This design was run with modified .lib files in place of the original ASAP7 PDK's. Gate delays, capacitances and power were changed (see the excerpt below), so these are not the results of the original ASAP7. The PDK's .lef, .gds and wire RC files are unchanged.

## config.mk

```make
export PLATFORM = asap7
export DESIGN_NAME = fwd_hazard_ctrl
export DESIGN_NICKNAME = d
export VERILOG_FILES = /design/src/rtl/fwd_hazard_ctrl.sv
export SDC_FILE = /design/constraint.sdc
export NUM_CORES = 1
export LEC_CHECK = 0
export ABC_AREA = 1
export CAP_MARGIN = 0
export CORE_ASPECT_RATIO = 1.75
export CORE_MARGIN = 2.5
export CORE_UTILIZATION = 50
export CORNER = WC
export DETAILED_ROUTE_END_ITERATION = 6
export DONT_BUFFER_PORTS = 1
export GPL_TIMING_DRIVEN = 0
export PLACE_DENSITY = 0.71
export RECOVER_POWER = 25
export REMOVE_ABC_BUFFERS = 1
export SLEW_MARGIN = 20
export SYNTH_ARGS = -nofsm -noshare
export SYNTH_HDL_FRONTEND = slang
export SYNTH_SLANG_ARGS = --single-unit
export WC_NLDM_LIB_FILES = /design/modified/asap7sc7p5t_AO_RVT_SS_nldm_211120.lib /design/modified/asap7sc7p5t_INVBUF_RVT_SS_nldm_220122.lib /design/modified/asap7sc7p5t_OA_RVT_SS_nldm_211120.lib /design/modified/asap7sc7p5t_SIMPLE_RVT_SS_nldm_211120.lib /design/modified/asap7sc7p5t_SEQ_RVT_SS_nldm_220123.lib
```

## constraint.sdc

```tcl
# times in ps, capacitances in fF
create_clock -name clk -period 620 [get_ports clk]
set_input_delay 124 -clock clk [delete_from_list [all_inputs] [get_ports clk]]
set_output_delay 124 -clock clk [all_outputs]
set_load 1 [all_outputs]
```

## src/rtl/fwd_hazard_ctrl.sv

```systemverilog
// EX-operand forwarding selects (registered, valid for the consumer's EX cycle) and load-use stall
// (combinational from ID and the EX entry); no backpressure other than the stall it raises.
module fwd_hazard_ctrl #(
  parameter int REG_AW = 5,
  parameter int CNT_W  = 16
) (
  input  logic              clk,
  input  logic              rst_n,
  input  logic [REG_AW-1:0] id_rs,
  input  logic [REG_AW-1:0] id_rt,
  input  logic              id_rs_used,
  input  logic              id_rt_used,
  input  logic [REG_AW-1:0] id_rd,
  input  logic              id_we,
  input  logic              id_is_load,
  input  logic              flush,
  output logic [1:0]        fwd_a_sel,
  output logic [1:0]        fwd_b_sel,
  output logic              stall,
  output logic [CNT_W-1:0]  stall_cnt
);

  logic [REG_AW-1:0] ex_rd_q, ex_rd_d, mem_rd_q, mem_rd_d;
  logic              ex_we_q, ex_we_d, ex_ld_q, ex_ld_d, mem_we_q, mem_we_d;
  logic [1:0]        fwd_a_q, fwd_a_d, fwd_b_q, fwd_b_d;
  logic [CNT_W-1:0]  stall_cnt_q, stall_cnt_d;

  logic ex_hit_rs, ex_hit_rt, mem_hit_rs, mem_hit_rt;
  logic [1:0] sel_a, sel_b;
  logic bubble;

  // r0 is hardwired zero, so a write to it is never a real producer
  assign ex_hit_rs  = id_rs_used && ex_we_q  && (ex_rd_q  != '0) && (ex_rd_q  == id_rs);
  assign ex_hit_rt  = id_rt_used && ex_we_q  && (ex_rd_q  != '0) && (ex_rd_q  == id_rt);
  assign mem_hit_rs = id_rs_used && mem_we_q && (mem_rd_q != '0) && (mem_rd_q == id_rs);
  assign mem_hit_rt = id_rt_used && mem_we_q && (mem_rd_q != '0) && (mem_rd_q == id_rt);

  assign sel_a = ex_hit_rs ? 2'd1 : (mem_hit_rs ? 2'd2 : 2'd0);
  assign sel_b = ex_hit_rt ? 2'd1 : (mem_hit_rt ? 2'd2 : 2'd0);

  assign stall  = !flush && ex_ld_q && (ex_hit_rs || ex_hit_rt);
  assign bubble = stall || flush;

  always_comb begin
    mem_rd_d    = ex_rd_q;
    mem_we_d    = ex_we_q;
    ex_rd_d     = id_rd;
    ex_we_d     = id_we;
    ex_ld_d     = id_is_load;
    fwd_a_d     = sel_a;
    fwd_b_d     = sel_b;
    stall_cnt_d = stall_cnt_q;
    if (bubble) begin
      ex_we_d = 1'b0;
      ex_ld_d = 1'b0;
      fwd_a_d = 2'd0;
      fwd_b_d = 2'd0;
    end
    if (stall && (stall_cnt_q != {CNT_W{1'b1}}))
      stall_cnt_d = stall_cnt_q + 1'b1;
  end

  always_ff @(posedge clk or negedge rst_n) begin
    if (!rst_n) begin
      ex_rd_q     <= '0;
      ex_we_q     <= 1'b0;
      ex_ld_q     <= 1'b0;
      mem_rd_q    <= '0;
      mem_we_q    <= 1'b0;
      fwd_a_q     <= 2'd0;
      fwd_b_q     <= 2'd0;
      stall_cnt_q <= '0;
    end else begin
      ex_rd_q     <= ex_rd_d;
      ex_we_q     <= ex_we_d;
      ex_ld_q     <= ex_ld_d;
      mem_rd_q    <= mem_rd_d;
      mem_we_q    <= mem_we_d;
      fwd_a_q     <= fwd_a_d;
      fwd_b_q     <= fwd_b_d;
      stall_cnt_q <= stall_cnt_d;
    end
  end

  assign fwd_a_sel = fwd_a_q;
  assign fwd_b_sel = fwd_b_q;
  assign stall_cnt = stall_cnt_q;

endmodule

```

## asap7_excerpts/config.mk

```make
# From asap7/config.mk (excerpt)
# The design's config.mk overrides what is set with ?=.
export DONT_USE_CELLS          = *x1p*_ASAP7* *xp*_ASAP7*
export DONT_USE_CELLS          += SDF* ICG*
export IO_PLACER_H             ?= M4
export IO_PLACER_V             ?= M5
export PLACE_DENSITY ?= 0.60
export MIN_ROUTING_LAYER       ?= M2
export MIN_CLK_ROUTING_LAYER   ?= M4
export MAX_ROUTING_LAYER       ?= M7
```

## asap7_excerpts/tech.lef

```lef
# From asap7/lef/asap7_tech_1x_201209.lef (excerpt)
LAYER M1
  TYPE ROUTING ;
  DIRECTION VERTICAL ;
  PITCH 0.036 ;
  WIDTH 0.018 ;
END M1
LAYER M2
  TYPE ROUTING ;
  DIRECTION HORIZONTAL ;
  WIDTH 0.018 ;
  PITCH 0.045 0.036 ;
END M2
LAYER M3
  TYPE ROUTING ;
  DIRECTION VERTICAL ;
  PITCH 0.036 ;
  WIDTH 0.018 ;
END M3
LAYER M4
  TYPE ROUTING ;
  DIRECTION HORIZONTAL ;
  PITCH 0.048 ;
  WIDTH 0.024 ;
END M4
LAYER M5
  TYPE ROUTING ;
  DIRECTION VERTICAL ;
  PITCH 0.048 ;
  WIDTH 0.024 ;
END M5
LAYER M6
  TYPE ROUTING ;
  DIRECTION HORIZONTAL ;
  PITCH 0.064 ;
  WIDTH 0.032 ;
END M6
LAYER M7
  TYPE ROUTING ;
  DIRECTION VERTICAL ;
  PITCH 0.064 ;
  WIDTH 0.032 ;
  TYPE ROUTING ;
  DIRECTION VERTICAL ;
END M7
# From asap7/lef/asap7sc7p5t_28_R_1x_220121a.lef (excerpt)
SITE asap7sc7p5t
  CLASS CORE ;
  SIZE 0.054 BY 0.270 ;
END asap7sc7p5t
```

## asap7_excerpts/setRC.tcl

```tcl
# From asap7/setRC.tcl (excerpt)
# Resistance in kohm and capacitance in fF, per um of wire. Final timing uses extracted values instead.
set_layer_rc -layer M2 -resistance 4.62311E-02 -capacitance 1.84542E-01
set_layer_rc -layer M3 -resistance 3.63251E-02 -capacitance 1.53955E-01
set_layer_rc -layer M4 -resistance 2.03083E-02 -capacitance 1.89434E-01
set_layer_rc -layer M5 -resistance 1.93005E-02 -capacitance 1.71593E-01
set_layer_rc -layer M6 -resistance 1.18619E-02 -capacitance 1.76146E-01
set_layer_rc -layer M7 -resistance 1.25311E-02 -capacitance 1.47030E-01
set_wire_rc -signal -resistance 3.23151E-02 -capacitance 1.73323E-01
set_wire_rc -clock -resistance 5.13971E-02 -capacitance 1.44549E-01
```

## asap7_excerpts/modified/cells.lib

```liberty
/* modified .lib: these are not the original PDK's values */
/* Excerpt of the modified library that the flow read. It holds, for a selection of cell families,
   the type with the most instances after synthesis of the first run. Some cells of the worst setup
   path after layout of the first run are included. Some of that path's arcs have their delay table,
   with only the index points near the path's slews and loads. Further tables are examples, with
   their first few index points only. Units and nominal conditions, the same in each file, are given
   once. Everything else is left out. */
/* /design/modified/asap7sc7p5t_AO_RVT_SS_nldm_211120.lib (modified) */
library (asap7sc7p5t_AO_RVT_SS_nldm_211120) {
  delay_model : table_lookup;
  capacitive_load_unit (1,ff);
  leakage_power_unit : "1pW";
  time_unit : "1ps";
  voltage_unit : "1V";
  nom_voltage : 0.63;
  lu_table_template (delay_template_7x7_x1) {
    variable_1 : input_net_transition;
    variable_2 : total_output_net_capacitance;
  }
  cell (AO21x1_ASAP7_75t_R) {
    area : 0.08748;
    leakage_power () {
      value : 2217.84;
    }
    pin (Y) {
      direction : output;
      function : "(A1 * A2) + (B)";
      timing () {
        related_pin : "A1";
        timing_sense : positive_unate;
        timing_type : combinational;
        cell_rise (delay_template_7x7_x1) {
          index_1 ("5, 10");
          index_2 ("0.72, 1.44, 2.88");
          values ( \
            "30.1724, 36.5929, 48.4219", \
            "31.7164, 38.1407, 49.968" \
          );
        }
      }
    }
    pin (A1) {
      direction : input;
      capacitance : 0.42704;
      rise_capacitance : 0.42704;
      fall_capacitance : 0.42086;
    }
    pin (A2) {
      direction : input;
      capacitance : 0.438449;
      rise_capacitance : 0.438252;
      fall_capacitance : 0.438449;
    }
    pin (B) {
      direction : input;
      capacitance : 0.439187;
      rise_capacitance : 0.436033;
      fall_capacitance : 0.439187;
    }
  }
}
/* /design/modified/asap7sc7p5t_INVBUF_RVT_SS_nldm_220122.lib (modified) */
library (asap7sc7p5t_INVBUF_RVT_SS_nldm_211120) {
  lu_table_template (delay_template_7x7_x1) {
    variable_1 : input_net_transition;
    variable_2 : total_output_net_capacitance;
  }
  cell (BUFx3_ASAP7_75t_R) {
    area : 0.08748;
    pin (Y) {
      direction : output;
      function : "A";
      timing () {
        related_pin : "A";
        timing_sense : positive_unate;
        timing_type : combinational;
        cell_fall (delay_template_7x7_x1) {
          index_1 ("40, 80");
          index_2 ("1.44, 2.88, 5.76");
          values ( \
            "41.4839, 45.2517, 51.6081", \
            "53.35, 57.4791, 64.1138" \
          );
        }
      }
    }
    pin (A) {
      direction : input;
      capacitance : 0.487797;
      rise_capacitance : 0.487754;
      fall_capacitance : 0.487797;
    }
  }
  cell (BUFx6f_ASAP7_75t_R) {
    area : 0.1458;
    leakage_power () {
      value : 7694.49;
    }
    pin (Y) {
      direction : output;
      function : "A";
    }
    pin (A) {
      direction : input;
      capacitance : 0.928969;
      rise_capacitance : 0.928969;
      fall_capacitance : 0.927957;
    }
  }
  cell (INVx1_ASAP7_75t_R) {
    area : 0.04374;
    leakage_power () {
      value : 586.941;
    }
    pin (Y) {
      direction : output;
      function : "!A";
    }
    pin (A) {
      direction : input;
      capacitance : 0.613492;
      rise_capacitance : 0.613492;
      fall_capacitance : 0.612799;
    }
  }
  cell (INVx3_ASAP7_75t_R) {
    area : 0.0729;
    pin (Y) {
      direction : output;
      function : "!A";
      timing () {
        related_pin : "A";
        timing_sense : negative_unate;
        timing_type : combinational;
        cell_rise (delay_template_7x7_x1) {
          index_1 ("40, 80, 160");
          index_2 ("1.44, 2.88, 5.76");
          values ( \
            "14.5065, 19.1571, 26.1585", \
            "18.916, 25.3734, 35.2623", \
            "24.5214, 33.4874, 47.1766" \
          );
        }
      }
    }
    pin (A) {
      direction : input;
      capacitance : 1.7407;
      rise_capacitance : 1.7407;
      fall_capacitance : 1.73819;
    }
  }
}
/* /design/modified/asap7sc7p5t_OA_RVT_SS_nldm_211120.lib (modified) */
library (asap7sc7p5t_OA_RVT_SS_nldm_211120) {
  lu_table_template (delay_template_7x7_x1) {
    variable_1 : input_net_transition;
    variable_2 : total_output_net_capacitance;
  }
  power_lut_template (power_template_7x7_x1) {
    variable_1 : input_transition_time;
    variable_2 : total_output_net_capacitance;
  }
  cell (OAI21x1_ASAP7_75t_R) {
    area : 0.11664;
    leakage_power () {
      value : 2348.33;
    }
    pin (Y) {
      direction : output;
      function : "(!A1 * !A2) + (!B)";
      timing () {
        related_pin : "A2";
        timing_sense : negative_unate;
        timing_type : combinational;
        cell_fall (delay_template_7x7_x1) {
          index_1 ("20, 40, 80, 160");
          index_2 ("0.72, 1.44, 2.88, 5.76");
          values ( \
            "11.1904, 13.6875, 18.3991, 27.8707", \
            "14.1641, 17.0468, 22.3405, 31.9153", \
            "18.4758, 22.2302, 28.6166, 39.5228", \
            "24.2107, 29.3455, 37.854, 51.5614" \
          );
        }
      }
      internal_power () {
        related_pin : "B";
        when : "(!A1 * A2)";
        rise_power (power_template_7x7_x1) {
          index_1 ("5, 10");
          index_2 ("0.72, 1.44, 2.88");
          values ( \
            "0.182219, 0.184499, 0.1865", \
            "0.17898, 0.181255, 0.184481" \
          );
        }
      }
    }
    pin (A1) {
      direction : input;
      capacitance : 0.884286;
      rise_capacitance : 0.884286;
      fall_capacitance : 0.875893;
    }
    pin (A2) {
      direction : input;
      capacitance : 0.751956;
      rise_capacitance : 0.751956;
      fall_capacitance : 0.750349;
    }
    pin (B) {
      direction : input;
      capacitance : 1.0041;
      rise_capacitance : 1.00331;
      fall_capacitance : 1.0041;
    }
  }
}
/* /design/modified/asap7sc7p5t_SIMPLE_RVT_SS_nldm_211120.lib (modified) */
library (asap7sc7p5t_SIMPLE_RVT_SS_nldm_211120) {
  lu_table_template (delay_template_7x7_x1) {
    variable_1 : input_net_transition;
    variable_2 : total_output_net_capacitance;
  }
  power_lut_template (power_template_7x7_x1) {
    variable_1 : input_transition_time;
    variable_2 : total_output_net_capacitance;
  }
  cell (AND2x2_ASAP7_75t_R) {
    area : 0.08748;
    pin (Y) {
      direction : output;
      function : "(A * B)";
      timing () {
        related_pin : "A";
        timing_sense : positive_unate;
        timing_type : combinational;
        cell_fall (delay_template_7x7_x1) {
          index_1 ("10, 20");
          index_2 ("1.44, 2.88, 5.76");
          values ( \
            "27.2838, 31.408, 38.3834", \
            "30.366, 34.4999, 41.4765" \
          );
        }
      }
    }
    pin (A) {
      direction : input;
      capacitance : 0.478821;
      rise_capacitance : 0.478821;
      fall_capacitance : 0.467755;
    }
    pin (B) {
      direction : input;
      capacitance : 0.524715;
      rise_capacitance : 0.52418;
      fall_capacitance : 0.524715;
    }
  }
  cell (AND3x1_ASAP7_75t_R) {
    area : 0.08748;
    leakage_power () {
      value : 2231.54;
    }
    pin (Y) {
      direction : output;
      function : "(A * B * C)";
    }
    pin (A) {
      direction : input;
      capacitance : 0.587075;
      rise_capacitance : 0.585339;
      fall_capacitance : 0.587075;
    }
    pin (B) {
      direction : input;
      capacitance : 0.546912;
      rise_capacitance : 0.546912;
      fall_capacitance : 0.537123;
    }
    pin (C) {
      direction : input;
      capacitance : 0.546067;
      rise_capacitance : 0.546067;
      fall_capacitance : 0.534386;
    }
  }
  cell (NAND2x1_ASAP7_75t_R) {
    area : 0.08748;
    leakage_power () {
      value : 866.915;
    }
    pin (Y) {
      direction : output;
      function : "(!A) + (!B)";
      timing () {
        related_pin : "B";
        timing_sense : negative_unate;
        timing_type : combinational;
        cell_rise (delay_template_7x7_x1) {
          index_1 ("5, 10, 20");
          index_2 ("1.44, 2.88");
          values ( \
            "19.1703, 29.6257", \
            "20.9938, 31.4828", \
            "24.7749, 35.3723" \
          );
        }
      }
    }
    pin (A) {
      direction : input;
      capacitance : 1.08213;
      rise_capacitance : 1.08213;
      fall_capacitance : 1.04413;
    }
    pin (B) {
      direction : input;
      capacitance : 1.0816;
      rise_capacitance : 1.08149;
      fall_capacitance : 1.0816;
    }
  }
  cell (NOR2x1_ASAP7_75t_R) {
    area : 0.08748;
    leakage_power () {
      value : 2082.9;
    }
    pin (Y) {
      direction : output;
      function : "(!A * !B)";
      internal_power () {
        related_pin : "B";
        rise_power (power_template_7x7_x1) {
          index_1 ("5, 10");
          index_2 ("0.72, 1.44, 2.88");
          values ( \
            "0.145041, 0.147152, 0.148311", \
            "0.141152, 0.143684, 0.145802" \
          );
        }
      }
    }
    pin (A) {
      direction : input;
      capacitance : 0.996617;
      rise_capacitance : 0.967878;
      fall_capacitance : 0.996617;
    }
    pin (B) {
      direction : input;
      capacitance : 1.01299;
      rise_capacitance : 1.01299;
      fall_capacitance : 1.01117;
    }
  }
  cell (NOR3x1_ASAP7_75t_R) {
    area : 0.16038;
    pin (Y) {
      direction : output;
      function : "(!A * !B * !C)";
      timing () {
        related_pin : "A";
        timing_sense : negative_unate;
        timing_type : combinational;
        cell_rise (delay_template_7x7_x1) {
          index_1 ("10, 20");
          index_2 ("2.88, 5.76");
          values ( \
            "24.8571, 40.7066", \
            "27.0416, 42.8707" \
          );
        }
      }
    }
    pin (A) {
      direction : input;
      capacitance : 1.31085;
      rise_capacitance : 1.31085;
      fall_capacitance : 1.30587;
    }
    pin (B) {
      direction : input;
      capacitance : 1.27067;
      rise_capacitance : 1.23258;
      fall_capacitance : 1.27067;
    }
    pin (C) {
      direction : input;
      capacitance : 1.22285;
      rise_capacitance : 1.17729;
      fall_capacitance : 1.22285;
    }
  }
  cell (OR3x1_ASAP7_75t_R) {
    area : 0.08748;
    leakage_power () {
      value : 1249.81;
    }
    pin (Y) {
      direction : output;
      function : "(A) + (B) + (C)";
      timing () {
        related_pin : "A";
        timing_sense : positive_unate;
        timing_type : combinational;
        cell_rise (delay_template_7x7_x1) {
          index_1 ("5, 10");
          index_2 ("0.72, 1.44");
          values ( \
            "18.4808, 23.1626", \
            "20.1562, 24.861" \
          );
        }
      }
    }
    pin (A) {
      direction : input;
      capacitance : 0.669998;
      rise_capacitance : 0.669998;
      fall_capacitance : 0.669096;
    }
    pin (B) {
      direction : input;
      capacitance : 0.623302;
      rise_capacitance : 0.615257;
      fall_capacitance : 0.623302;
    }
    pin (C) {
      direction : input;
      capacitance : 0.623937;
      rise_capacitance : 0.613038;
      fall_capacitance : 0.623937;
    }
  }
  cell (TIEHIx1_ASAP7_75t_R) {
    area : 0.04374;
    leakage_power () {
      value : 0.947957;
    }
    pin (H) {
      direction : output;
      function : "1";
    }
  }
  cell (XOR2x2_ASAP7_75t_R) {
    area : 0.16038;
    leakage_power () {
      value : 3357.36;
    }
    pin (Y) {
      direction : output;
      function : "(A * !B) + (!A * B)";
      timing () {
        related_pin : "A";
        timing_sense : positive_unate;
        timing_type : combinational;
        when : "!B";
        cell_rise (delay_template_7x7_x1) {
          index_1 ("5, 10, 20");
          index_2 ("1.44, 2.88, 5.76");
          values ( \
            "37.2561, 44.1423, 56.0072", \
            "38.8989, 45.7703, 57.6268", \
            "41.7288, 48.6, 60.4374" \
          );
        }
      }
    }
    pin (A) {
      direction : input;
      capacitance : 0.906563;
      rise_capacitance : 0.838352;
      fall_capacitance : 0.906563;
    }
    pin (B) {
      direction : input;
      capacitance : 0.964237;
      rise_capacitance : 0.964237;
      fall_capacitance : 0.955673;
    }
  }
}
/* /design/modified/asap7sc7p5t_SEQ_RVT_SS_nldm_220123.lib (modified) */
library (asap7sc7p5t_SEQ_RVT_SS_nldm_220123) {
  lu_table_template (delay_template_7x7) {
    variable_1 : input_net_transition;
    variable_2 : total_output_net_capacitance;
  }
  power_lut_template (passive_power_template_7x1) {
    variable_1 : input_transition_time;
  }
  cell (DFFASRHQNx1_ASAP7_75t_R) {
    area : 0.37908;
    leakage_power () {
      value : 4284.7;
    }
    pin (QN) {
      direction : output;
      function : "IQN";
      timing () {
        related_pin : "CLK";
        timing_sense : non_unate;
        timing_type : rising_edge;
        cell_fall (delay_template_7x7) {
          index_1 ("20, 40, 80, 160");
          index_2 ("1.44, 2.88");
          values ( \
            "127.608, 146.64", \
            "136.86, 155.905", \
            "151.669, 170.716", \
            "172.66, 191.7" \
          );
        }
      }
    }
    pin (CLK) {
      direction : input;
      capacitance : 0.551157;
      rise_capacitance : 0.551157;
      fall_capacitance : 0.550413;
      internal_power () {
        when : "(!D * !RESETN * !SETN * !QN)";
        rise_power (passive_power_template_7x1) {
          index_1 ("5, 10");
          values ( \
            "0.208023, 0.206482" \
          );
        }
      }
    }
    pin (D) {
      direction : input;
      capacitance : 0.67032;
      rise_capacitance : 0.67032;
      fall_capacitance : 0.66255;
    }
    pin (RESETN) {
      direction : input;
      capacitance : 0.894112;
      rise_capacitance : 0.894112;
      fall_capacitance : 0.890354;
    }
    pin (SETN) {
      direction : input;
      capacitance : 1.30354;
      rise_capacitance : 1.30354;
      fall_capacitance : 1.30289;
    }
    ff (IQN,IQNN) {
      clear : "!SETN";
      clocked_on : "CLK";
      next_state : "!D";
      preset : "!RESETN";
    }
  }
}
```

(results with the modified .lib)
After elaboration in Yosys (flattened, before gate mapping)
Cells that the tools add are included.

word-level totals
  latch bits = 0
  bits of input ports = 22
  RAM bits = 0
  output and inout port bits = 21
  memories = 0
  bits in registers = 33
  logic and storage cells = 42
  ROM bits = 0

cells by class
  add/sub/neg operators = 1
  reduce and logical (&&, ||, !) cells = 20
  bitwise gates (word level) = 0
  divide/modulo/power cells = 0
  magnitude comparators = 0
  multiply operators = 0
  shifts and indexed selects = 0
  mux-type cells = 8
  eq/ne operators = 5

operator list
  operator                                                          count
  5-bit equality test                                               4
  16-bit by 1-bit adder with 16-bit output (second input constant)  1
  16-bit != test (second input constant)                            1
  1-bit logical AND                                                 15
  2-bit two-way mux                                                 6
  5-bit nonzero test                                                2
  1-bit logical OR                                                  2
  1-bit two-way mux                                                 2
  1-bit logical NOT                                                 1

Longest topological paths before layout
Gate-level depths: netlist of the first run.

  depth in word-level cells = 7
  mapped depth = 13
  gate-level depth less buffers = 11

Worst setup path before layout of the first run
No wires, ideal clock.

  path type = flip-flop to flip-flop
  start point = register ex_rd_q[1]
  end point = register stall_cnt_q[2] (netlist: stall_cnt[2])
  path slack = 185.3 ps
  cell stages (with the launch flop) = 12
  path buffers = 2
  period minus slack after synthesis = 434.7 ps
  data required time = 572.7 ps
  setup time = 47.3 ps
  arrival = 387.4 ps
  cell sequence = DFFASRHQNx1 INVx2 NOR2x1 OAI22x1 NOR2x1 INVx1 NOR2x1 OAI21x1 BUFx6f BUFx12f OAI21x1 OAI21x1

between the ends
  cells in the longest elaborated chain, start to end = 6
  elaborated cells on any way between the ends = 10
  those cells by class = eq/ne: 2; reduce/logical: 8

RTL lines
  item                                                      line    source
  start: declaration                                        23      logic [REG_AW-1:0] ex_rd_q, ex_rd_d, mem_rd_q, mem_rd_d;
  start signal: assignment                                  74      ex_rd_q <= ex_rd_d;
  5-bit nonzero test                                        33, 34
  1-bit logical AND, on equally long branches (2 in a row)  33, 34
  1-bit logical OR *                                        41      assign stall = !flush && ex_ld_q && (ex_hit_rs || ex_hit_rt);
  1-bit logical AND *                                       41
  1-bit logical AND *                                       59      if (stall && (stall_cnt_q != {CNT_W{1'b1}}))
  end signal: assignment                                    81      stall_cnt_q <= stall_cnt_d;
  end: declaration                                          26      logic [CNT_W-1:0] stall_cnt_q, stall_cnt_d;

Mark *: on every way between the ends. The rest lies on a longest branch, timed or not.
A chain may end at the register's enable or synchronous reset.

Worst setup path in the final report of the first run
  start point = register ex_rd_q[1]
  end point = output port stall

between the ends
  cells in the longest elaborated chain, start to end = 5
  elaborated cells on any way between the ends = 9
  those cells by class = eq/ne: 2; reduce/logical: 7

RTL lines
  item                                                      line    source
  5-bit nonzero test                                        33, 34
  1-bit logical AND, on equally long branches (2 in a row)  33, 34
  1-bit logical OR *                                        41
  1-bit logical AND *                                       41
  end: declaration                                          19      output logic stall,

Marked as above.

The excerpt's cells in the synthesized netlist of the first run
cells by type
  library cell      count  total area (um2)
  INVx1             45     1.968
  OAI21x1           35     4.082
  DFFASRHQNx1       33     12.510
  NOR2x1            30     2.624
  XOR2x2            13     2.085
  AND3x1            12     1.050
  AND2x2            10     0.875
  NAND2x1           9      0.787
  AO21x1            5      0.437
  BUFx6f            3      0.437
  NOR3x1            1      0.160
  OR3x1             1      0.087
  INVx3             1      0.073
  TIEHIx1           1      0.044
  other types (12)  29     3.543
  all cells         228    30.764

Cell delays on the worst setup path of the routed design of the first run
With extracted wires. A load is pins plus wire; the timer also models wire resistance, so a delay can differ from the table's value at that load.

launch
  path type = flip-flop to output port
  launch clock arrival = 89.3 ps

arcs
  library cell  timing arc  transitions   input wire delay (ps)  input slew (ps)  load (fF)  arc delay (ps)  output arrival (ps)
  DFFASRHQNx1   CLK to QN   rise to fall  0.0                    64.4             2.24       156.4           245.7
  BUFx3         A to Y      fall to fall  0.1                    72.4             1.95       52.4            298.2
  AND2x2        A to Y      fall to fall  0.2                    18.8             1.23       29.4            327.8
  NAND2x1       B to Y      fall to rise  0.1                    14.3             1.61       23.8            351.8
  OAI21x1       A2 to Y     rise to fall  0.1                    37.0             1.39       16.3            368.2
  NOR3x1        A to Y      fall to rise  0.1                    18.0             4.20       33.4            401.7
  OAI21x1       A2 to Y     rise to fall  0.9                    61.3             4.82       32.4            435.0
  INVx3         A to Y      fall to rise  0.6                    44.4             2.83       19.5            455.1

end of the path
  arrival = 455.5 ps
  data required time = 496.0 ps
  path slack = 40.5 ps

(results with the modified .lib)
==> metrics.txt, run 1 <==
Hold Vio Cnt, Final 0; die outline area 168.0 sq um; post-synthesis area per instance between 0.1 and 0.15 sq um; maximum number of buffers from clock root to sink 2; R2R Path Start stall_cnt[0]; layout cell share with drive strength beyond 1 0.2286; critical path startpoint ex_rd_q[1]; power per unit of standard cell area approximately 2000 nW/um^2; source-to-sink clock delay at the later pin of the worst-skew pair roughly 90 ps; sink count of the clock tree 33; run status finished, final reports clean; # setup viols final 0; number of placed instances with taps included between 300 and 400; worst rel slew slack 0.02925; vias after detailed routing 2012; final worst path period share 0.9346; library cell used as clock root buffer BUFx2_ASAP7_75t_R; leakage power summed over all cells 401.5 nW; TritonRoute pass-1 iters 4; endpoint kind of the worst setup timing path output pin; pin count of the biggest net entering global routing 34; starting density of the core 0.5232; clock-pin slew of the registers on the worst-case setup and hold paths between 60 and 70 ps; post-route setup TNS 0 ps; max layer used M5; Ant. Diodes 0; Non-Filler Instances around 350; Arrival @ worst endpoint about 460 ps; number of filler instances in the final layout 359; top-level I/O count between 40 and 50; global placer's final weighted congestion ~0.50; Routed Wire Length slightly above 600 microns; synthesized instance count ~230; Wirelength per Cell about 1.7 microns; Worst Clk Skew a little under 10 ps; number of buffers created by CTS 5; count of buffers from port buffering 0; Die Y-Extent 15.38 microns; # DRC 0; peak clock frequency supported by timing 1726 MHz; horizontal die dimension roughly 11 microns; placeable core region about 59 sq um; Cell Area, Synth around 30 sq um; first-pass GRT wire length about 950 microns; number of placement rows 37; class of the tightest hold or removal check in -> reg; grt total ovfl 0; transition time of the tightest slew-check pin about 310 ps; final-report max-slew violation count 0; length of routed M3 wiring ~320 microns; Final Critical Period approximately 580 ps; HPWL after DPL 484 microns; delay of the slowest cell on the worst path 156 ps; H-tree lvl count 2; kind of critical path reg -> out; cell mode on critical path OAI21x1_ASAP7_75t_R; routed wl M4 76 microns; number of violations of the max-capacitance limit 0; critical path buffer and inverter count 2; total routed wire length on the M2 layer roughly 180 microns; Worst VDD drop approximately 1400 uV; CTS tree built; share of synthesized area occupied by flip-flops and latches 0.4066; detailed router's first-iteration violation count 35; cell with the largest stage delay on the worst path DFFASRHQNx1_ASAP7_75t_R; number of nets in the layout approximately 300; number of synthesized register bits 33; setup repair after global routing missed its margin false; post-synthesis to final-layout area growth 14.69%; Final ANT Viol Nets 0; cell family with most CP delay flip-flops; number of global-route vias before repair roughly 1900; all-layer global routing usage 0.04488; number of warnings issued by yosys 1; Distinct cells, synth 26; sequence of cells on the critical path BUFx3 > AND2x2 > NAND2x1 > OAI21x1 > NOR3x1 > OAI21x1 > INVx3; Max Fanout on Critical Path 6; Worst Hold Launch id_rd[1]; required time reported for the critical path endpoint 496 ps; CP Launch Type flip-flop; number of vias per cell after detailed routing around 5.7
## cell usage after synthesis
cell                     instances  area share
AND4x2_ASAP7_75t_R               2      0.0076
AO22x1_ASAP7_75t_R               1      0.0043
OA21x2_ASAP7_75t_R               2      0.0066
BUFx4f_ASAP7_75t_R               1      0.0038
AND2x2_ASAP7_75t_R              10       0.028
BUFx12f_ASAP7_75t_R              2       0.017
OR3x1_ASAP7_75t_R                1      0.0028
XNOR2x2_ASAP7_75t_R              3       0.016
OA22x2_ASAP7_75t_R               1      0.0047
NOR2x2_ASAP7_75t_R               1      0.0047
INVx3_ASAP7_75t_R                1      0.0024
DFFASRHQNx1_ASAP7_75t_R         33        0.41
INVx2_ASAP7_75t_R                6       0.011
BUFx6f_ASAP7_75t_R               3       0.014
AO21x1_ASAP7_75t_R               5       0.014
NAND2x1_ASAP7_75t_R              9       0.026
OAI22x1_ASAP7_75t_R              4       0.019
NOR2x1_ASAP7_75t_R              30       0.085
AND4x1_ASAP7_75t_R               5       0.017
OAI21x1_ASAP7_75t_R             35        0.13
INVx1_ASAP7_75t_R               45       0.064
NOR3x1_ASAP7_75t_R               1      0.0052
TIEHIx1_ASAP7_75t_R              1      0.0014
AND3x1_ASAP7_75t_R              12       0.034
AOI21x1_ASAP7_75t_R              1      0.0038
XOR2x2_ASAP7_75t_R              13       0.068
## cells in the final DEF, fill, tap and decap left out, drive strengths merged
cell	Yosys	layout
BUF	6	22
OAI21	35	36
AO22	1	1
INV	52	55
AND4	7	7
OR3	1	1
TIEHI	1	33
DFFASRHQN	33	33
NAND2	9	9
OA21	2	2
AND3	12	12
XOR2	13	13
AO21	5	5
AOI21	1	1
NOR2	31	31
AND2	10	10
NOR3	1	1
OA22	1	1
XNOR2	3	3
OAI22	4	4
## logic make-up (layout without fill, tap and decap cells)
family,after synthesis,in the layout,share of synthesized area
AOI/OAI and AO/OA,49,50,0.1853
buffers and inverters,58,77,0.1128
other,1,33,0.001422
xor gates and xnor gates,16,16,0.08341
and+or+nand+nor,71,71,0.2104
DFF,33,33,0.4066
## timing repair
item | in CTS | in global routing
setup buffers | 4 | 5
setup endpoints to repair | 1 | 1
hold endpoints to repair | 38 | 2
cloned | 1 | 0
hold buffers | 6 | 2
pin swaps | 1 | 1
## power breakdown
| group | switching (mW) | leakage (nW) | internal (mW) |
|---|---|---|---|
| logic | 0.00679 | 317 | 0.00485 |
| registers | 0.00142 | 76.2 | 0.0329 |
| clock network | 0.0197 | 8.47 | 0.00607 |
| total | 0.0279 | 402 | 0.0438 |
## worst register-to-register path, stage delays in order, from the launching register on
cell                     delay [ps]
DFFASRHQNx1_ASAP7_75t_R         195
NOR2x2_ASAP7_75t_R               42
AND4x2_ASAP7_75t_R               72
AND4x1_ASAP7_75t_R               50
INVx1_ASAP7_75t_R                14
OAI21x1_ASAP7_75t_R              81
NOR2x1_ASAP7_75t_R               40
NOR2x1_ASAP7_75t_R               19
## metal layers
| metal | up-vias | GRT usage |
|---|---|---|
| M1 | 778 | - |
| M2 | 1116 | 0.07063 |
| M3 | 95 | 0.09656 |
| M4 | 23 | 0.03037 |
| M5 | 0 | 0.02192 |
| M6 | 0 | 0 |
| M7 | - | 0 |
## path summary, 6_finish.rpt
path                                 to  slack [ps]  depth (start not counted)
max                               stall          41                          7
min                          ex_rd_q[1]          14                          1
max reg2reg                stall_cnt[0]          84                          7
min reg2reg                 mem_rd_q[1]         110                          1
max in group asynchronous   mem_rd_q[3]         471                          1
min in group asynchronous  fwd_b_sel[1]          66                          1
## sequential cells by signal, indices dropped and copies added, names as in the netlist
signal and count:
fwd_a_sel 2, ex_rd_q 5, fwd_b_sel 2, ex_ld_q 1
stall_cnt 16, mem_rd_q 5, ex_we_q 1, mem_we_q 1
## layout make-up
class / count / area (sq um) / area share
multi-input combinational: 137 / 14.86 / 0.4211
sequential: 33 / 12.51 / 0.3545
inverter: 52 / 2.391 / 0.06777
tap: 74 / 2.158 / 0.06116
tie: 33 / 1.443 / 0.04091
timing repair buffer: 17 / 1.371 / 0.03884
clock buffer: 5 / 0.3645 / 0.01033
clock inverter: 3 / 0.1895 / 0.005372
## through the flow
stage	hold WS [ps]	cell area [sq um]	setup WS [ps]	util	power, mW
4_1_cts	2.941	34.77	3.249	0.5914	0.07250
2_1_floorplan	86.15	31.08	85.27	-	0.04447
3_3_place_gp	88.15	33.24	28.95	0.5653	0.04516
6_report	13.62	35.28	40.53	0.6001	0.07208
5_1_grt	4.598	35.28	16.54	0.6001	0.07506
3_5_place_dp	87.88	33.24	28.24	0.5653	0.04525
Power figures use the tool's default switching activity.
==> inputs of run 2 (changes only) <==
--- a/config.mk
+++ b/config.mk
@@ -14,6 +14,7 @@
 export DETAILED_ROUTE_END_ITERATION = 6
 export DONT_BUFFER_PORTS = 1
 export GPL_TIMING_DRIVEN = 0
+export MAX_ROUTING_LAYER = M5
 export PLACE_DENSITY = 0.71
 export RECOVER_POWER = 25
 export REMOVE_ABC_BUFFERS = 1
(results with the modified .lib)
==> run 2 against run 1 <==
Against the previous run: flip-flop and latch count unchanged; clock skew down 0.67 ps; sequential power about the same; via count shrank 0.40%; sequential share of layout area is 0.17 points lower; utilization up 0.30 points; register-to-register slack improved by 2 ps; clock-buffer cell count stayed put; worst setup slack improved by 10 ps; critical path depth is 2 higher; worst hold slack got worse by 0.21 ps; critical endpoint unchanged; highest routed layer unchanged.
==> metrics.txt, run 2 (synthesis gave the netlist of run 1 again) <==
all-layer global routing usage 0.05857 (+0.01369); top-level I/O count 43 (unchanged); Routed Wire Length 614 microns (+0.33%); worst rel slew slack 0.03273 (+0.003477); Total Power 0.07202 mW (about the same); M4 Track Usage GR 0.03037 (unchanged); source-to-sink clock delay at the later pin of the worst-skew pair 90 ps (about the same); sink count of the clock tree 33 (unchanged); flip-flop count of the largest register, all copies and words added 16 (unchanged); most frequent standard cell in the layout excluding fill and tap cells INVx1_ASAP7_75t_R; transition time of the tightest slew-check pin 309.5 ps (-1.112 ps); routed wl M4 76 microns (unchanged); delay of the slowest cell on the worst path 139 ps (-18 ps); number of placement rows 37 (unchanged); number of vias per cell after detailed routing 5.629 (-0.96%); number of buffers created by CTS 5 (unchanged); Die Y-Extent 15.38 microns (unchanged); TritonRoute pass-1 iters 2 (-2); number of global-route vias before repair 1929 (+0.36%); Final ANT Viol Nets 0 (unchanged); CTS tree built; M2 routing resource usage after global routing 0.07084 (+0.0002071); Wirelength per Cell 1.725 microns (-0.24%); detailed router's first-iteration violation count 29 (-17%); maximum number of buffers from clock root to sink 2 (unchanged); commonest cells after routing, fill and taps aside INVx1_ASAP7_75t_R, OAI21x1_ASAP7_75t_R, DFFASRHQNx1_ASAP7_75t_R, TIEHIx1_ASAP7_75t_R, NOR2x1_ASAP7_75t_R; required time reported for the critical path endpoint 496 ps (about the same); H-tree lvl count 2 (unchanged); endpoint kind of the worst setup timing path output pin; number of nets in the layout 303 (+0.66%); Final Critical Period 569.4 ps (-10.05 ps); total routed wire length on the M2 layer 183 microns (+0.55%); pre-CTS setup slack 28.15 ps (-0.09260 ps); kind of critical path reg -> out; final-report max-slew violation count 0 (unchanged); class of the tightest hold or removal check in -> reg; Worst VDD drop 1417 uV (about the same); CP Launch Type flip-flop; grt total ovfl 0 (unchanged); pin count of the biggest net entering global routing 34 (unchanged); Hold Vio Cnt, Final 0 (unchanged); final worst path period share 0.9184 (-0.01621); count of buffers from port buffering 0 (unchanged); peak clock frequency supported by timing 1756 MHz (+1.8%); setup repair after global routing missed its margin false; GRT Max-Usage Layer M3; global routing M3 resource utilization 0.09656 (unchanged); cell family with most CP delay flip-flops; sequence of cells on the critical path BUFx3 > BUFx3 > NOR2x1 > OAI22x1 > NOR2x1 > INVx1 > NOR2x1 > OAI21x1 > INVx3; cell mode on critical path NOR2x1_ASAP7_75t_R; post-synthesis to final-layout area growth 15.26%; number of violations of the max-capacitance limit 0 (unchanged); starting density of the core 0.5232 (unchanged); run status finished, final reports clean; first-pass GRT wire length 950 microns (-0.11%); post-route setup TNS 0 ps (unchanged); horizontal die dimension 10.93 microns (unchanged); # DRC 0 (unchanged); Ant. Diodes 0 (unchanged); critical path buffer and inverter count 4 (+2); Arrival @ worst endpoint 445 ps (-10 ps); die outline area 168.0 sq um (unchanged); clock-pin slew of the registers on the worst-case setup and hold paths 64 ps (about the same); cell with the largest stage delay on the worst path DFFASRHQNx1_ASAP7_75t_R; power per unit of standard cell area 2031 nW/um^2 (-0.59%); layout cell share with drive strength beyond 1 0.2340 (+0.005471); final setup slack of the worst path 50.58 ps (+10.05 ps); vias after detailed routing 2004 (-0.40%); HPWL after DPL 484 microns (unchanged); length of routed M3 wiring 316 microns (-0.32%); Max Fanout on Critical Path 6 (unchanged); library cell used as clock root buffer BUFx2_ASAP7_75t_R; leakage power summed over all cells 405.4 nW (+0.96%); Worst Clk Skew 9.018 ps (-0.6727 ps); global placer's final weighted congestion 0.5404 (+7.6%); worst hold slack 13.41 ps (-0.2145 ps); # setup viols final 0 (unchanged); placeable core region 58.80 sq um (unchanged)
run 2: changes by cell type in the layout (fill, tap and decap cells not counted):
cell,change
BUFx3_ASAP7_75t_R,+2
run 2: through the flow:
stage | area (sq um) | cells | utilization
after floorplan | 31.08 | 254 | -
after global placement | 33.24 | 328 | 0.5653
after detailed placement | 33.24 | 328 | 0.5653
after CTS | 34.77 | 347 | 0.5914
after global routing | 35.46 | 356 | 0.6030
final | 35.46 | 356 | 0.6030
run 2: worst reg2reg max path, delay by kind of cell, from the launching register on:
family | cells | stage delay (ps)
compound gates | 1 | 80
buf+inv | 1 | 14
flops | 1 | 194
simple gates | 5 | 223
run 2: what timing repair did:
item,4_1_cts,5_1_grt
hold buffers,6,2
setup buffers,4,7
pin swaps,1,1
cloned,1,0
hold endpoints to repair,38,2
setup endpoints to repair,1,1
run 2: area by class of cell:
class / count / area (sq um)
clock buffers: 5 / 0.3645
clock inverters: 3 / 0.1895
fillers: 357 / 23.34
inverters: 52 / 2.391
multi-input cells: 137 / 14.86
flip-flops and latches: 33 / 12.51
well taps: 74 / 2.158
tie cells: 33 / 1.443
repair buffers: 19 / 1.545
run 2: path summary, 6_finish.rpt:
path | depth (start not counted) | end | startpoint | slack [ps]
min reg2reg | 1 | mem_rd_q[2] | ex_rd_q[2] | 106
max reg2reg | 7 | stall_cnt[0] | stall_cnt[0] | 85
min in group asynchronous | 1 | fwd_b_sel[1] | rst_n | 65
max in group asynchronous | 1 | stall_cnt[6] | rst_n | 472
min | 1 | ex_rd_q[1] | id_rd[1] | 13
max | 9 | stall | ex_rd_q[1] | 51
run 2: metal layers:
layer  up-vias  part of all wire
M1         782                 -
M2        1110              0.30
M3          86              0.51
M4          26              0.12
M5           0             0.062
M6           0                 0
M7           -                 0
run 2: where the power goes:
group          internal, mW  switching [mW]  leakage (nW)
clock               0.00607          0.0194          8.47
sequential           0.0329         0.00137          76.2
combinational       0.00499         0.00688           321
==> inputs of run 3 (changes only) <==
--- a/config.mk
+++ b/config.mk
@@ -5,7 +5,6 @@
 export SDC_FILE = /design/constraint.sdc
 export NUM_CORES = 1
 export LEC_CHECK = 0
-export ABC_AREA = 1
 export CAP_MARGIN = 0
 export CORE_ASPECT_RATIO = 1.75
 export CORE_MARGIN = 2.5
@@ -18,7 +17,6 @@
 export PLACE_DENSITY = 0.71
 export RECOVER_POWER = 25
 export REMOVE_ABC_BUFFERS = 1
-export SLEW_MARGIN = 20
 export SYNTH_ARGS = -nofsm -noshare
 export SYNTH_HDL_FRONTEND = slang
 export SYNTH_SLANG_ARGS = --single-unit
(results with the modified .lib)
==> run 3 against run 2 <==
Against the previous run: the flow now finishes with violations (setup timing); critical path depth fell by 1; register-to-register slack lost 92 ps; non-clock buffer count is 7 higher; critical path type is now reg -> reg; largest cell class is now registers.
==> metrics.txt, run 3 <==
share of the synthesized area in the top cell type 0.5122 (+0.1056); most frequent standard cell in the layout excluding fill and tap cells INVx1_ASAP7_75t_R; worst reg2reg path endpoint stall_cnt[2]; synthesized instance count 152 (-33%); post-synthesis area per instance 0.1607 sq um (+19%); starting density of the core 0.5233 (about the same); detailed router's first-iteration violation count 43 (+48%); Worst Clk Skew 8.250 ps (-0.7682 ps); library cell used as clock root buffer BUFx2_ASAP7_75t_R; die outline area 146.5 sq um (-13%); commonest cells in the netlist DFFASRHQNx1_ASAP7_75t_R, INVx1_ASAP7_75t_R, XNOR2x2_ASAP7_75t_R, OR3x1_ASAP7_75t_R, XOR2x2_ASAP7_75t_R; final worst path period share 1.010 (+0.09182); all-layer global routing usage 0.05651 (-0.002064); final setup slack of the worst path -6.349 ps (-56.93 ps); final-report max-slew violation count 0 (unchanged); area used by sequential logic in the layout 12.51 sq um (unchanged); dominant combinational cell family by area after synthesis XOR/XNOR gates; # DRC 0 (unchanged); instance count on the critical path 8 (-1); horizontal die dimension 10.28 microns (-5.9%); pin count of the biggest net entering global routing 34 (unchanged); area share of fa/ha/maj cells after synthesis 0 (unchanged); delay of the slowest cell on the worst path 157 ps (+19 ps); Final Critical Period 626.3 ps (+56.93 ps); compound-cell area share of the yosys netlist 0.04537 (-0.1399); Distinct cells, synth 23 (-12%); Hold Vio Cnt, Final 0 (unchanged); number of warnings issued by yosys 1 (unchanged); cell with the largest stage delay on the worst path DFFASRHQNx1_ASAP7_75t_R; sequence of cells on the critical path XNOR2x2 > OR4x1 > OR5x1 > BUFx3 > AO211x2 > BUFx3 > OR3x1 > XNOR2x1; cell family with most CP delay simple AND/OR/NAND/NOR gates; Worst Hold Launch id_we; CP Launch Type flip-flop; flip-flop count of the largest register, all copies and words added 16 (unchanged); Final ANT Viol Nets 0 (unchanged); peak clock frequency supported by timing 1597 MHz (-9.1%); transition time of the tightest slew-check pin 294.7 ps (-14.82 ps); Arrival @ worst endpoint 672 ps (+226 ps); cell mode on critical path BUFx3_ASAP7_75t_R; Wirelength per Cell 1.837 microns (+6.5%); number of cells on the worst reg-to-reg path 8 (+1); TritonRoute pass-1 iters 3 (+1); power per unit of standard cell area 2308 nW/um^2 (+14%); critical path startpoint ex_rd_q[4]; vias after detailed routing 1511 (-25%); critical path buffer and inverter count 2 (-2); number of global-route vias before repair 1526 (-21%); simple logic cell fraction of the synthesized area 0.1773 (-0.03311); Die Y-Extent 14.25 microns (-7.4%); source-to-sink clock delay at the later pin of the worst-skew pair 85 ps (-5 ps); required time reported for the critical path endpoint 665 ps (+169 ps); endpoint kind of the worst setup timing path flip-flop; Util after Layout 0.6545 (+0.05146); class of the tightest hold or removal check in -> reg; maximum number of buffers from clock root to sink 2 (unchanged); Total Power 0.07049 mW (-2.1%); Worst VDD drop 1484 uV (+4.7%); run status complete, but fails checks; first-pass GRT wire length 795 microns (-16%); Routed Wire Length 518 microns (-16%); capture endpoint of the worst hold path ex_we_q; placeable core region 46.67 sq um (-21%); leakage power summed over all cells 330.2 nW (-19%); clock-pin slew of the registers on the worst-case setup and hold paths 56 ps (-8 ps); number of nets in the layout 237 (-22%); number of vias per cell after detailed routing 5.358 (-4.8%); Non-Filler Instances 282 (-21%); layout cell share with drive strength beyond 1 0.3194 (+0.08540); commonest cells after routing, fill and taps aside INVx1_ASAP7_75t_R, DFFASRHQNx1_ASAP7_75t_R, TIEHIx1_ASAP7_75t_R; Worst Hold Depth 1 (unchanged); number of synthesized register bits 33 (unchanged); Cell Area, Synth 24.42 sq um (-21%); pre-CTS setup slack -1.954 ps (-30.10 ps); synthesized-area fraction occupied by xor and xnor cells 0.1940 (+0.1106); R2R Path Start ex_rd_q[4]; global placer's final weighted congestion 0.5520 (+2.1%); most common cell in the netlist DFFASRHQNx1_ASAP7_75t_R; share of flip-flops with an asynchronous set or reset 1.000 (unchanged); number of placement rows 33 (-11%); number of filler instances in the final layout 251 (-30%); number of placed instances with taps included 247 (-25%); sink count of the clock tree 33 (unchanged); worst rel slew slack 0.07903 (+0.04630); violated checks setup timing; number of buffers created by CTS 5 (unchanged); area leader, netlist DFFASRHQNx1_ASAP7_75t_R; grt total ovfl 0 (unchanged); most used flip-flop cell after synthesis DFFASRHQNx1_ASAP7_75t_R; Register-to-Register Setup Slack -6 ps (-92 ps); CTS tree built; Max Fanout on Critical Path 5 (-1); count of buffers from port buffering 0 (unchanged); area taken by multi-input logic gates 10.53 sq um (-29%); cell types occupying the most area after synthesis DFFASRHQNx1_ASAP7_75t_R, XNOR2x2_ASAP7_75t_R, XOR2x2_ASAP7_75t_R, INVx1_ASAP7_75t_R, XNOR2x1_ASAP7_75t_R; H-tree lvl count 2 (unchanged); number of violations of the max-capacitance limit 0 (unchanged); Ant. Diodes 0 (unchanged); HPWL after DPL 399.3 microns (-18%); kind of critical path reg -> reg; post-synthesis to final-layout area growth 25.07%; setup repair after global routing missed its margin true; top-level I/O count 43 (unchanged); # setup viols final 4 (+4); share of synthesized area occupied by flip-flops and latches 0.5122 (+0.1056)
-- run 3: changes by cell type in the layout (fill, tap and decap cells not counted), sizes merged, moves of 5 or more --
cell	before	now
AND3	12	1
OR5	0	5
BUF	24	31
OR4	0	8
NOR2	31	6
XNOR2	3	20
NAND2	9	1
OR3	1	9
INV	55	35
OAI21	36	4
-- run 3: kinds of logic after synthesis --
group | after synthesis
flops | 33
buf+inv | 35
compound gates | 9
simple gates | 45
other cells | 1
xor+xnor | 29
-- run 3: power by group --
group / switching, mW / leakage (nW) / internal [mW] / total [mW]
registers: 0.00162 / 79.2 / 0.0343 / 0.0360
clock network: 0.0172 / 7.29 / 0.00561 / 0.0229
logic: 0.00525 / 244 / 0.00610 / 0.0116
total: 0.0241 / 330 / 0.0460 / 0.0705
-- run 3: how the worst max path moves through the flow --
stage	to	slack [ps]
final	stall_cnt[2]	-6
after global routing	stall	-25
after CTS	stall	-7
after detailed placement	stall_cnt[3]	-2
after global placement	stall_cnt[3]	5
after floorplan	stall_cnt[10]	31
-- run 3: worst reg2reg max path, delay by kind of cell, from the launching register on --
family | cells | stage delay (ps)
and+or+nand+nor | 3 | 179
DFF | 1 | 157
xor gates and xnor gates | 2 | 106
buffers and inverters | 2 | 87
AOI/OAI and AO/OA | 1 | 58
-- run 3: timing repair --
item | CTS | global route
setup endpoints to repair | 6 | 10
endpoints found under the hold margin | 38 | 0
hold buffers | 6 | 0
setup buffers | 14 | 6
cloned | 1 | 0
pin swaps | 8 | 5
-- run 3: metal layers --
metal	wire length, microns	vias up	global-route usage
M7	0	-	-
M5	57	0	0.03083
M3	261	94	0.09153
M2	135	817	0.06198
M1	-	571	-
M4	64	29	0.02993
M6	0	0	-
-- run 3: stage by stage --
step	cell area (sq um)	TNS (ps)	hold slack, ps
detailed placement	27.45	-2.272	87.90
floorplan	25.53	0	86.15
global route	30.55	-112.5	5.665
CTS	30.03	-10.70	15.40
global placement	27.45	0	87.81
finish	30.55	-16.14	17.14
-- run 3: cell type report --
cell class / count / share of cell area
Sequential cell: 33 / 0.4095
Multi-Input combinational cell: 84 / 0.3446
Timing Repair Buffer: 26 / 0.07351
Tap cell: 66 / 0.06301
Tie cell: 33 / 0.04726
Inverter: 32 / 0.04582
Clock buffer: 5 / 0.01193
Clock inverter: 3 / 0.004296
